`config.mk`:
```
export PLATFORM = asap7
export DESIGN_NAME = mig_truth_table_sweeper
export DESIGN_NICKNAME = d
export VERILOG_FILES = /design/src/rtl/mig_pkg.sv /design/src/rtl/mig_truth_table_sweeper_maj3_unit.sv /design/src/rtl/mig_truth_table_sweeper.sv
export SDC_FILE = /design/constraint.sdc
export NUM_CORES = 1
export LEC_CHECK = 0
export CORE_UTILIZATION = 40
export CORNER = TC
export CTS_CLUSTER_SIZE = 24
export DETAILED_ROUTE_END_ITERATION = 12
export DONT_BUFFER_PORTS = 1
export PLACE_DENSITY = 0.64
export SYNTH_ARGS = -nofsm -noshare
export SYNTH_HDL_FRONTEND = slang
export SYNTH_SLANG_ARGS = --single-unit
```
`constraint.sdc`:
```
# times in ps, capacitances in fF
create_clock -name clk -period 2880 [get_ports clk]
set_input_delay 576 -clock clk [delete_from_list [all_inputs] [get_ports clk]]
set_output_delay 576 -clock clk [all_outputs]
set_load 1 [all_outputs]
```
`src/rtl/mig_pkg.sv`:
```
// Shared types and constants for the majority-inverter network truth-table sweeper.
package mig_pkg;

    localparam int NUM_IN    = 7;
    localparam int MAX_NODES = 8;
    localparam int SIG_W     = 4;
    localparam int NUM_PAT   = 1 << NUM_IN;

    // Signal space: 0 = const0, 1..7 = x0..x6, 8..15 = node 0..7
    localparam logic [SIG_W-1:0] CONST0_IDX = 4'd0;
    localparam logic [SIG_W-1:0] X_BASE     = 4'd1;
    localparam logic [SIG_W-1:0] NODE_BASE  = 4'd8;

    typedef struct packed {
        logic             inv;
        logic [SIG_W-1:0] idx;
    } operand_t;

    typedef struct packed {
        operand_t a;
        operand_t b;
        operand_t c;
    } node_t;

    typedef enum logic [1:0] {
        IDLE  = 2'd0,
        EVAL  = 2'd1,
        STORE = 2'd2,
        DONE  = 2'd3
    } state_t;

    // Index of the last active node: a count of 0 runs one node, >MAX_NODES runs all.
    function automatic logic [2:0] clamp_last(input logic [3:0] n);
        if (n == 4'd0) return 3'd0;
        if (n >= 4'(MAX_NODES)) return 3'(MAX_NODES - 1);
        return 3'(n - 4'd1);
    endfunction

endpackage

```
`src/rtl/mig_truth_table_sweeper_maj3_unit.sv`:
```
// Three-input majority gate with an optional complement on each operand.
module maj3_unit (
    input  logic a,
    input  logic b,
    input  logic c,
    input  logic ia,
    input  logic ib,
    input  logic ic,
    output logic y
);
    logic ta, tb, tc;

    assign ta = a ^ ia;
    assign tb = b ^ ib;
    assign tc = c ^ ic;
    assign y  = (ta & tb) | (ta & tc) | (tb & tc);

endmodule

```
`src/rtl/mig_truth_table_sweeper.sv`:
```
// Sweeps all 128 input patterns through a programmed majority-inverter network,
// evaluating one node per cycle on a single shared majority unit.
module mig_truth_table_sweeper
    import mig_pkg::*;
(
    input  logic         clk,
    input  logic         rst,
    input  logic         start,
    input  logic [3:0]   num_nodes,
    input  logic         out_inv,
    input  logic         cfg_we,
    input  logic [2:0]   cfg_addr,
    input  logic [14:0]  cfg_data,
    output logic         busy,
    output logic         done,
    output logic [127:0] tt,
    output logic [1:0]   dbg_state
);
    // Handshake: start is a one-cycle request taken only in IDLE; busy rises the
    // cycle after, and done pulses for one cycle (busy low) when tt is final.

    state_t                   state, state_nxt;
    logic [NUM_IN-1:0]        pat;
    logic [2:0]               k;
    logic [2:0]               last;
    logic                     inv_lat;
    node_t                    prog [MAX_NODES];
    logic [MAX_NODES-1:0]     res;
    logic [(1<<SIG_W)-1:0]    sig;
    node_t                    cur;
    logic                     maj_y;

    assign busy      = (state == EVAL) || (state == STORE);
    assign done      = (state == DONE);
    assign dbg_state = state;

    always_comb begin
        sig = '0;
        sig[CONST0_IDX]               = 1'b0;
        sig[X_BASE +: NUM_IN]         = pat;
        sig[NODE_BASE +: MAX_NODES]   = res;
    end

    assign cur = prog[k];

    maj3_unit u_maj (
        .a  (sig[cur.a.idx]),
        .b  (sig[cur.b.idx]),
        .c  (sig[cur.c.idx]),
        .ia (cur.a.inv),
        .ib (cur.b.inv),
        .ic (cur.c.inv),
        .y  (maj_y)
    );

    always_ff @(posedge clk or posedge rst) begin
        if (rst) state <= IDLE;
        else     state <= state_nxt;
    end

    always_comb begin
        state_nxt = state;
        case (state)
            IDLE:    if (start) state_nxt = EVAL;
            EVAL:    if (k == last) state_nxt = STORE;
            STORE:   state_nxt = (pat == 7'(NUM_PAT - 1)) ? DONE : EVAL;
            DONE:    state_nxt = IDLE;
            default: state_nxt = IDLE;
        endcase
    end

    always_ff @(posedge clk or posedge rst) begin
        if (rst) begin
            pat     <= '0;
            k       <= '0;
            last    <= '0;
            inv_lat <= 1'b0;
            res     <= '0;
            tt      <= '0;
            for (int i = 0; i < MAX_NODES; i++) prog[i] <= '0;
        end else begin
            // Writes in the start cycle land before the first node is read.
            if (cfg_we && !busy) prog[cfg_addr] <= cfg_data;
            case (state)
                IDLE: begin
                    if (start) begin
                        last    <= clamp_last(num_nodes);
                        inv_lat <= out_inv;
                        pat     <= '0;
                        k       <= '0;
                        res     <= '0;
                        tt      <= '0;
                    end
                end
                EVAL: begin
                    res[k] <= maj_y;
                    if (k != last) k <= k + 3'd1;
                end
                STORE: begin
                    // Clearing node results makes forward/self references read 0.
                    tt[pat] <= res[last] ^ inv_lat;
                    res     <= '0;
                    k       <= '0;
                    if (pat != 7'(NUM_PAT - 1)) pat <= pat + 7'd1;
                end
                default: ;
            endcase
        end
    end

endmodule

```
=== Word-level counts from Yosys, hierarchy flattened ===
Index checks and enable logic that the tools add are counted.

* Flip-flop bits (word level): 272
* Input bits: 27
* Output and inout bits: 132

* Add/subtract/negate cells: 3
* $lt $le $gt $ge: 12
* Eq/ne operators: 11
* Mux-type cells: 45
* Bitwise operators: 11
* Reduce and logical (&&, ||, !) cells: 16

{| class="wikitable"
|+ Operators with widths
! cell !! number
|-
| $pmux 128 s2 || 1
|-
| $bwmux 128 || 1
|-
| $mux 128 || 1
|-
| $bwmux 120 || 1
|-
| $bmux 15 s3 || 1
|-
| $demux 15 s3 || 1
|-
| $mux 15 || 3
|-
| $pmux 8 s3 || 1
|-
| $mux 3 || 6
|-
| $lt 4x5->1 const B || 3
|-
| $mux 7 || 2
|-
| $pmux 7 s2 || 1
|-
| $mux 1 || 13
|-
| $bmux 1 s4 || 3
|-
| $ge 4x4->1 const B || 3
|-
| $pmux 3 s3 || 1
|-
| $bwmux 8 || 1
|-
| $lt 3x4->1 const B || 2
|-
| $lt 7x8->1 const B || 1
|-
| $mux 8 || 1
|-
| $not 3->4 || 2
|-
| $pmux 2 s4 || 1
|-
| $reduce_and 2->1 || 4
|-
| $add 7x1->7 const B || 1
|-
| other kinds (28) || 43
|}

=== Depth between registers and ports, before layout ===
Gate-level depths: netlist (run 1).

* Depth in word-level cells: 12
* Depth in mapped cells: 13

=== Modules after synthesis ===
A second synthesis (run 1) with hierarchy kept.

* Cell total of the unflattened synthesis: 1592
* Area total of the unflattened synthesis: 223.249 sq um

{| class="wikitable"
|+ By module, submodules not included
! module !! times used !! cells each !! area an instance (sq um)
|-
| mig_truth_table_sweeper || 1 || 1588 || 222.607
|-
| maj3_unit || 1 || 4 || 0.642
|}

=== Worst setup path before layout (run 1) ===
OpenSTA, ideal clock, no wires.

* Kind: reg-to-output
* Start: reg state[1], in the netlist dbg_state[1]
* End: out busy
* Arrival: 212.8 ps
* Data required time: 2304.0 ps
* Slack: 2091.2 ps
* Cell stages (with the launch flop): 7
* Cell sequence: DFFASRHQNx1 > BUFx2 > INVx1 > NAND2x1 > BUFx2 > BUFx2 > NAND2x1

* Word-level cells in the longest chain between the ends: 2
* Elaborated cells between the ends (all ways): 3
* Those cells by class: eq/ne: 2; reduce/logical: 1

{| class="wikitable"
|+ RTL lines
! item !! line !! source
|-
| start, declared || mig_truth_table_sweeper.sv:22 || <nowiki>state_t state, state_nxt;</nowiki>
|-
| start signal, assigned || mig_truth_table_sweeper.sv:58 || <nowiki>else state <= state_nxt;</nowiki>
|-
| $eq 2x1->1 or $eq 2x2->1 (tied branches) || mig_truth_table_sweeper.sv:33 || <nowiki>assign busy = (state == EVAL) || (state == STORE);</nowiki>
|-
| $logic_or 1x1->1 * || mig_truth_table_sweeper.sv:33 ||
|-
| end, declared || mig_truth_table_sweeper.sv:14 || <nowiki>output logic busy,</nowiki>
|}

Every way passes the cells marked *; elsewhere a longest branch is shown, timed or not.

=== Final worst setup path (run 1) ===
Same ends and word-level chain as after synthesis.

==> results by group, run 1 <==
Pwr
  • Power Density: 1940 nW/um2
  • Final Power: 0.483 mW
  • Worst VDD drop: 0.786 mV
  • Leak: 183 nW

CTS
  • CTS H-tree lvls: 1
  • Clk sinks: 272
  • CTS tree: built
  • Clock buffer count from CTS: 17
  • Clock transition at path regs: 16 ps
  • Cts hold-fix bufs: 0
  • CTS Root Cell: BUFx8
  • Clock Tree Buf Depth: 3
  • Setup bufs post-CTS: 0
  • # resized after CTS: 0
  • Worst-skew pair later-pin latency: roughly 89 ps

Routing
  • Vias post-DR: 16300
  • Via/cell ratio: slightly below 8
  • First-pass detailed-route iteration total: 6
  • Total wire length: 5470 um
  • Routed len/inst: approximately 2.6 um
  • Initial DRC count: 395
  • Remaining DRCs: 0
  • DRT antenna net count: 0

GRT
  • Largest net degree at the start of global routing: between 100 and 150
  • All-Layer GR Usage: a little under a tenth
  • First-pass GRT wire length: 8270 um
  • Vias in the first global route: 14300
  • GR Overflow Total: 0

STA
  • Fin. Hold Viols: 0
  • Fmax: 1110 MHz
  • Final Cycle Share: a little under a third
  • Final setup margin: 1983 ps
  • Clock Skews: 9.36 ps
  • Setup violators final: 0
  • TNS Setup: 0 ps
  • Actual slew at the worst max-slew pin: 286 ps
  • RSZ-0062 raised after global routing: false
  • Slew Limit Headroom: 10.6%
  • Max Slew Vio Count: 0
  • Tmin final: 897 ps

Cells and area
  • # fillers: 2925
  • P&R area growth vs syn: 7.31%
  • Fin nets: between 1500 and 2000
  • Ant. Diodes: 0
  • Share of cells above drive strength 1: 26.4%

Status
  • Status: completed

Synth
  • Sequential fraction of the synthesis area: 44.3%
  • Mapped Cells: 1682
  • Asr flop ratio synth: 100%
  • Syn avg cell area: 0.138 um2
  • YS warnings: 1
  • Synth unique cells: 42
  • Main synth FF type: DFFASRHQNx1
  • Mapped Area: 233 um2
  • Seq cells post-synth: about 270

Setup path
  • CP max FO: 24
  • Worst EP arrival: between 300 and 400 ps
  • CP required: 2304 ps
  • Setup crit end kind: output pin
  • CP Class: reg2out
  • CP Launch Type: register

Floorplanning
  • Initial core utilization: 40.2%
  • Rows: 89
  • Core Area: 579 um2
  • Die area: ~700 um2
  • Die W: between 20 and 30 um
  • Boundary pin count: ~160
  • Chip height: 26.1 um

Placement
  • Placer's final routability congestion estimate: 0.576
  • Dpl ws: 2028 ps
  • DP Wirelength: 3670 um
  • IO buf count: 0

Min path
  • Min-Delay Path Class: reg2reg

Flow run
  • Max cap viols: 0
==> synthesized netlist by cell type, types with 9 or more instances <==
master | n | area share, %
OA31x2 | 11 | 1.0
AND3x1 | 48 | 1.8
AO221x1 | 12 | 0.75
INVx1 | 213 | 4.0
AND2x2 | 110 | 4.1
NAND2x1 | 190 | 7.1
OR3x1 | 65 | 2.4
DFFASRHQNx1 | 272 | 44
OAI21x1 | 24 | 1.2
OA21x2 | 161 | 7.1
BUFx2 | 102 | 3.2
NOR3x1 | 36 | 2.5
NOR2x1 | 62 | 2.3
OR4x1 | 11 | 0.48
AO21x1 | 142 | 5.3
OA211x2 | 123 | 6.2
AND4x1 | 9 | 0.39
==> cell type report <==
| class | instances | area, um2 | area share (%) |
|---|---|---|---|
| multi-input combinational | 1079 | 111 | 44.4 |
| sequential | 272 | 103 | 41.3 |
| tie | 272 | 11.9 | 4.76 |
| inverter | 214 | 9.43 | 3.78 |
| clock buffer | 26 | 6.44 | 2.58 |
| tap | 178 | 5.19 | 2.08 |
| timing repair buffer | 21 | 2.36 | 0.946 |
| clock inverter | 3 | 0.321 | 0.128 |
==> through the flow <==
| stage | util (%) | instances | hold WS, ps | area [um2] |
|---|---|---|---|---|
| finish | 43.1 | 2065 | 69.8 | 250 |
| global route | 43.1 | 2065 | 71.4 | 250 |
| CTS | 43.1 | 2064 | 69.7 | 249 |
| detailed placement | 41.9 | 2035 | 69.6 | 242 |
| global placement | 41.9 | 2035 | 69.6 | 242 |
| floorplan | - | 1953 | 67.6 | 245 |
==> layer usage <==
metal | track usage [%] | wire (um) | vias up
M5 | 1.60 | 149 | 0
M6 | 0 | 0 | 0
M3 | 19.6 | 2720 | 975
M2 | 22.6 | 2010 | 9331
M1 | - | - | 5824
M4 | 2.24 | 584 | 123
M7 | 0 | 0 | -
==> where the power goes <==
| group | internal, mW | switching [mW] | total, mW |
|---|---|---|---|
| combinational | 0.112 | 0.139 | 0.251 |
| clock | 0.0469 | 0.0398 | 0.0867 |
| sequential | 0.124 | 0.0215 | 0.146 |
==> final timing paths <==
kind / start / slack, ps / cells past startpoint / end
min: prog[10]$_DFFE_PP0P_ / 70 / 2 / prog[10]$_DFFE_PP0P_
max in group asynchronous: rst / 2139 / 3 / prog[55]$_DFFE_PP0P_
min reg2reg: prog[10]$_DFFE_PP0P_ / 70 / 2 / prog[10]$_DFFE_PP0P_
max: dbg_state[1]$_DFFE_PP0P_ / 1983 / 3 / busy
min in group asynchronous: rst / 487 / 1 / tt[105]$_DFFE_PP0P_
max reg2reg: k[1]$_DFFE_PP0P_ / 2271 / 10 / res[5]$_DFFE_PP0P_
==> critical path: stages, from the launching register on <==
cell and delay [ps]:
DFFASRHQNx1 81, INVx1 33, NAND2x1 92, NAND2x1 25
==> cell families after synthesis <==
kind of cell,synth area share [%]
flops,44.3
simple gates,21.7
other cells,0.0188
compound gates,25.6
buf+inv,7.99
xor+xnor,0.345
==> registers in the layout (all words and copies together), names as in the netlist <==
signal and count:
inv_lat 1, pat 7, last 3, res 8, tt 128, dbg_state 2
prog 120, k 3
==> layout by cell type, fill, tap and decap left out, types with 14 or more instances in the layout <==
cell / n
OA211x2: 123
BUFx16f: 14
DFFASRHQNx1: 272
AND2x2: 110
AND3x1: 48
BUFx3: 18
NOR3x1: 36
INVx1: 212
OA21x2: 161
OR3x1: 65
TIEHIx1: 272
AO21x1: 142
OAI21x1: 24
NOR2x1: 62
NAND2x1: 190
(Power assumes the default switching activity.)
==> run 2, diff against run 1 <==
Settings changed: PLACE_DENSITY 0.64 to 0.66.
Clock period 2880 ps to 790 ps, I/O delays scaled along.
==> results by group, run 2 (synthesis results as in run 1) <==
Status
  • Status: completed

GRT
  • Vias in the first global route: 14200
  • Largest net degree at the start of global routing: approximately 140
  • First-pass GRT wire length: 8280 um
  • All-Layer GR Usage: a little under a tenth
  • GR Overflow Total: 0

CTS
  • Clk sinks: about 270
  • # resized after CTS: 0
  • Clock buffer count from CTS: 17
  • Clock transition at path regs: 18 ps
  • Worst-skew pair later-pin latency: 89 ps
  • Setup bufs post-CTS: 0
  • CTS H-tree lvls: 1
  • Cts hold-fix bufs: 0
  • CTS tree: built
  • Clock Tree Buf Depth: 3
  • CTS Root Cell: BUFx8

STA
  • Actual slew at the worst max-slew pin: 252 ps
  • Max Slew Vio Count: 0
  • Setup violators final: 0
  • Final setup margin: 217 ps
  • Slew Limit Headroom: 21.3%
  • Fmax: 1740 MHz
  • Fin. Hold Viols: 0
  • Final Cycle Share: slightly above 70%
  • RSZ-0062 raised after global routing: false
  • Clock Skews: between 9 and 10 ps
  • Tmin final: 573 ps
  • TNS Setup: 0 ps

Setup path
  • Critical-path cell list: BUFx3 > INVx1 > BUFx3 > AND2x2 > AO221x1 > OR3x1 > AND5x1 > OA31x2 > AO31x2 > OA31x2 > AO221x1
  • Slowest cell on crit path: AO221x1
  • Worst EP arrival: 640 ps
  • CP max FO: 30
  • CP required: 857 ps
  • CP Class: reg2reg
  • Worst path max stage delay: 75 ps
  • CP Launch Type: register
  • Setup crit end kind: register
  • Buf/Inv on CP: 3
  • Crit path max-delay family: compound AO/OA/AOI/OAI gates

Routing
  • Remaining DRCs: 0
  • Total wire length: ~5400 um
  • Routed len/inst: 2.63 um
  • DRT antenna net count: 0
  • M3 wire length: roughly 2700 um
  • Vias post-DR: 16300
  • Wl on M2: 2020 um
  • First-pass detailed-route iteration total: 4
  • Via/cell ratio: 7.90
  • DR WL M4: 583 um
  • Initial DRC count: 530

Pwr
  • Sequential share of power: 30.5%
  • Clk network pwr share: about 18%
  • Leak: 184 nW
  • Switching power total: 0.735 mW
  • Power Density: 7050 nW/um2
  • Sw Ratio: 41.7%
  • P_int: 1.03 mW
  • Combinational Power Share: around half
  • Worst VDD drop: 2.80 mV

Cells and area
  • Most flops, register: tt
  • Most frequent cells in the layout: DFFASRHQNx1 (272), TIEHIx1 (272), INVx1 (212)
  • Ant. Diodes: 0
  • Share of cells above drive strength 1: 26.6%
  • Largest register FFs: 128
  • Largest registers: tt x128, prog x120, res x8
  • Fin nets: 1907
  • P&R area growth vs syn: 7.61%
  • # fillers: 2832

Floorplanning
  • Initial core utilization: between 40% and 50%
  • Die W: between 20 and 30 um
  • Boundary pin count: 159
  • Rows: a little under 90
  • Chip height: 26.1 um
  • Die area: between 600 and 700 um2
  • Core Area: 579 um2

Placement
  • Placer's final routability congestion estimate: 0.572
  • DP Wirelength: 3780 um
  • IO buf count: 0
  • Dpl ws: 225 ps

Min path
  • Min-Delay Path Class: in2async

Flow run
  • Max cap viols: 0
[run 2: power groups by stage]
stage | registers, mW | clock network, mW | logic (mW)
finish | 0.539 | 0.316 | 0.909
global route | 0.545 | 0.331 | 0.951
CTS | 0.539 | 0.319 | 0.903
detailed placement | 0.546 | 0 | 0.900
global placement | 0.546 | 0 | 0.891
floorplan | 0.523 | 0 | 0.863
[run 2: cell type report]
class | instances | area (um2) | area share, %
tie | 272 | 11.9 | 4.75
sequential | 272 | 103 | 41.2
inverter | 214 | 9.49 | 3.79
multi-input combinational | 1079 | 111 | 44.3
timing repair buffer | 24 | 3.03 | 1.21
clock inverter | 6 | 0.642 | 0.256
clock buffer | 23 | 6.08 | 2.43
tap | 178 | 5.19 | 2.07
[run 2: per-stage QoR]
step | cells | area (um2) | util [%] | hold WS, ps | total power, mW
floorplan | 1953 | 245 | - | 67.6 | 1.39
global placement | 2037 | 243 | 41.9 | 69.6 | 1.44
detailed placement | 2037 | 243 | 41.9 | 69.6 | 1.45
CTS | 2066 | 249 | 43.1 | 67.1 | 1.76
global route | 2068 | 250 | 43.3 | 46.2 | 1.83
finish | 2068 | 250 | 43.3 | 49.0 | 1.76
[run 2: final timing paths]
path	startpoint	to	slack, ps	cells past startpoint
max reg2reg	k[0]$_DFFE_PP0P_	res[6]$_DFFE_PP0P_	217	11
min reg2reg	prog[90]$_DFFE_PP0P_	prog[90]$_DFFE_PP0P_	69	2
max	k[0]$_DFFE_PP0P_	res[6]$_DFFE_PP0P_	217	11
max in group asynchronous	rst	prog[88]$_DFFE_PP0P_	535	3
min in group clk	prog[90]$_DFFE_PP0P_	prog[90]$_DFFE_PP0P_	69	2
min	rst	tt[57]$_DFFE_PP0P_	49	1
[run 2: per-layer routing]
layer,global-route usage (%),vias up
M1,-,5830
M2,22.6,9315
M3,19.3,1063
M4,2.45,130
M5,1.63,2
M6,0,0
M7,0,-
[run 2: worst reg2reg max path: stages (launching register included)]
cell and delay [ps]:
DFFASRHQNx1 56, BUFx3 44, INVx1 73, BUFx3 55
AND2x2 37, AO221x1 76, OR3x1 32, AND5x1 46
OA31x2 32, AO31x2 43, OA31x2 35, AO221x1 25
==> run 3, diff against run 2 <==
Settings changed: ABC_AREA set to 1, PLACE_DENSITY 0.66 to 0.64.
Clock period 790 ps to 546 ps, I/O delays scaled along.
==> results by group, run 3 <==
Floorplanning
  • Chip height: 26.1 um
  • Initial core utilization: roughly 41%
  • Rows: 88
  • Boundary pin count: roughly 160
  • Die W: between 20 and 30 um
  • Die area: roughly 680 um2
  • Core Area: 571 um2

Placement
  • Placer's final routability congestion estimate: 0.595
  • IO buf count: 0
  • Placed cell area: 244 um2
  • Dpl ws: 34.6 ps
  • Cell count after placement: 2086
  • DP Wirelength: 4030 um

Pwr
  • P_int: 1.47 mW
  • Worst VDD drop: around 3.6 mV
  • Leak: 167 nW
  • Sw Ratio: 46.5%
  • Power Density: roughly 11000 nW/um2
  • Clk network pwr share: 15.9%
  • Switching power total: 1.28 mW
  • Combinational Power Share: between 50% and 60%
  • Sequential share of power: between 30% and 40%

STA
  • Tmin final: 516 ps
  • Actual slew at the worst max-slew pin: 251 ps
  • Final Cycle Share: 94.5%
  • Setup violators final: 0
  • Fmax: just under 2000 MHz
  • TNS Setup: 0 ps
  • Final setup margin: 29.8 ps
  • Fin. Hold Viols: 0
  • Max Slew Vio Count: 0
  • RSZ-0062 raised after global routing: false
  • Slew Limit Headroom: 21.6%
  • Clock Skews: 9.82 ps

Synth
  • Mapped Area: 232 um2
  • Asr flop ratio synth: 100%
  • Area contributors post-synth: DFFASRHQNx1 (44%), NOR2x1 (7.8%), AO21x1 (7.7%), AOI21x1 (5.8%), AO32x1 (5.5%)
  • Main synth FF type: DFFASRHQNx1
  • Syn avg cell area: roughly 0.14 um2
  • Mapped Cells: 1712
  • Top cells by count, synth: DFFASRHQNx1 (272), INVx1 (252), NOR2x1 (207)
  • Seq cells post-synth: 272
  • YS warnings: 1
  • Synth area leader: DFFASRHQNx1
  • Synth unique cells: 35
  • Sequential fraction of the synthesis area: 44.4%
  • Count leader, synth: DFFASRHQNx1
  • Synth top area share: 44.4%

Cells and area
  • Final Core Density: 43.9%
  • Most frequent cells in the layout: DFFASRHQNx1 (272), TIEHIx1 (272), INVx1 (250)
  • Area occupied by multi-input gates: 108 um2
  • # fillers: around 2900
  • FF+latch area: ~100 um2
  • Fin nets: 1960
  • Largest registers: tt x128, prog x120, res x8
  • Final Cell Area: 251 um2
  • Largest register FFs: 128
  • Most flops, register: tt
  • Final cell count without fillers: 2117
  • P&R area growth vs syn: 8.10%
  • Ant. Diodes: 0
  • Share of cells above drive strength 1: 14.1%

CTS
  • # resized after CTS: 0
  • Worst-skew pair later-pin latency: 89 ps
  • CTS tree: built
  • Clock buffer count from CTS: 17
  • CTS H-tree lvls: 1
  • Clk sinks: 272
  • Clock Tree Buf Depth: 3
  • Clock transition at path regs: roughly 22 ps
  • CTS Root Cell: BUFx8

Routing
  • First-pass detailed-route iteration total: 4
  • Routed len/inst: 2.72 um
  • DRT antenna net count: 0
  • Total wire length: 5750 um
  • Remaining DRCs: 0
  • Initial DRC count: 474
  • Vias post-DR: between 15000 and 20000
  • Via/cell ratio: 7.92

GRT
  • GRT Max-Usage Layer: M2
  • M4 GRT Util: 2.35%
  • All-Layer GR Usage: 9.98%
  • Vias in the first global route: 14700
  • M3 Usage GRT: roughly a fifth
  • First-pass GRT wire length: just under 9000 um
  • Largest net degree at the start of global routing: 118
  • Global-route track usage on M2: 23.4%
  • GR Overflow Total: 0

Setup path
  • CP Class: reg2reg
  • CP required: 612 ps
  • Setup crit end kind: register
  • Worst R2R Path Depth: 16
  • CP max FO: 66
  • Worst EP arrival: 582 ps
  • CP Launch Type: register

Flow run
  • Max cap viols: 0

Min path
  • Min-Delay Path Class: in2reg
  • Hold depth: 1

Status
  • Status: completed
-- run 3: what timing repair did --
action,4_1_cts,5_1_grt
setup buffers,0,2
hold endpoints to repair,0,5
hold buffers,0,1
setup endpoints to repair,0,8
-- run 3: path summary, 6_finish.rpt --
| kind | endpoint | slack [ps] | from |
|---|---|---|---|
| setup / recovery | res[6]$_DFFE_PP0P_ | 30 | k[0]$_DFFE_PP0P_ |
| hold / removal | prog[103]$_DFFE_PP0P_ | 23 | cfg_data[13] |
| setup reg to reg | res[6]$_DFFE_PP0P_ | 30 | k[0]$_DFFE_PP0P_ |
| hold reg to reg | tt[99]$_DFFE_PP0P_ | 71 | tt[99]$_DFFE_PP0P_ |
| max in group asynchronous | prog[25]$_DFFE_PP0P_ | 362 | rst |
| min in group asynchronous | prog[54]$_DFFE_PP0P_ | 30 | rst |
-- run 3: per-stage QoR --
stage	hold WS, ps	power (mW)
final	22.5	2.74
after global routing	19.4	2.84
after CTS	0.578	2.74
after detailed placement	72.7	2.31
after global placement	73.0	2.29
after floorplan	65.7	2.17
-- run 3: power groups by stage --
stage,Clock (mW),Sequential (mW),Combinational (mW)
after global placement,0,0.839,1.45
after global routing,0.456,0.834,1.55
after CTS,0.439,0.829,1.47
after detailed placement,0,0.839,1.47
after floorplan,0,0.811,1.36
final,0.435,0.824,1.49
-- run 3: layout make-up --
cell class | count | area share (%)
Clock buffer | 20 | 2.22
Clock inverter | 7 | 0.250
Inverter | 258 | 4.61
Multi-Input combinational cell | 1068 | 43.0
Sequential cell | 272 | 41.1
Tap cell | 176 | 2.05
Tie cell | 272 | 4.74
Timing Repair Buffer | 44 | 2.04
-- run 3: cells by family (layout without fill, tap and decap cells) --
family / Yosys count / after routing / share of synthesized area, %
other: 1 / 272 / 0.0189
flip-flops: 272 / 272 / 44.4
AO/OA/AOI/OAI: 665 / 665 / 30.3
XOR/XNOR: 3 / 3 / 0.207
AND/OR/NAND/NOR: 400 / 400 / 16.0
buffers and inverters: 371 / 329 / 9.08
-- run 3: routing by layer --
| metal | wire length (um) | part of all wire (%) | up-vias |
|---|---|---|---|
| M6 | 0 | 0 | 0 |
| M2 | 2070 | 36 | 9542 |
| M7 | 0 | 0 | - |
| M4 | 660 | 11 | 126 |
| M1 | - | - | 5946 |
| M5 | 157 | 2.7 | 0 |
| M3 | 2860 | 50 | 1158 |
-- run 3: worst max-delay path: stages, from the launching register on --
cell and delay, ps:
DFFASRHQNx1 56, BUFx3 29, BUFx10 33, NOR2x1 36, INVx1 17, AOI21x1 15, OAI21x1 43, BUFx3 46
AOI21x1 17, OAI21x1 15, AOI21x1 18, OAI21x1 14, NAND3x1 20, NAND2x1 13, AOI21x1 46, OAI21x1 20
NAND2x1 13
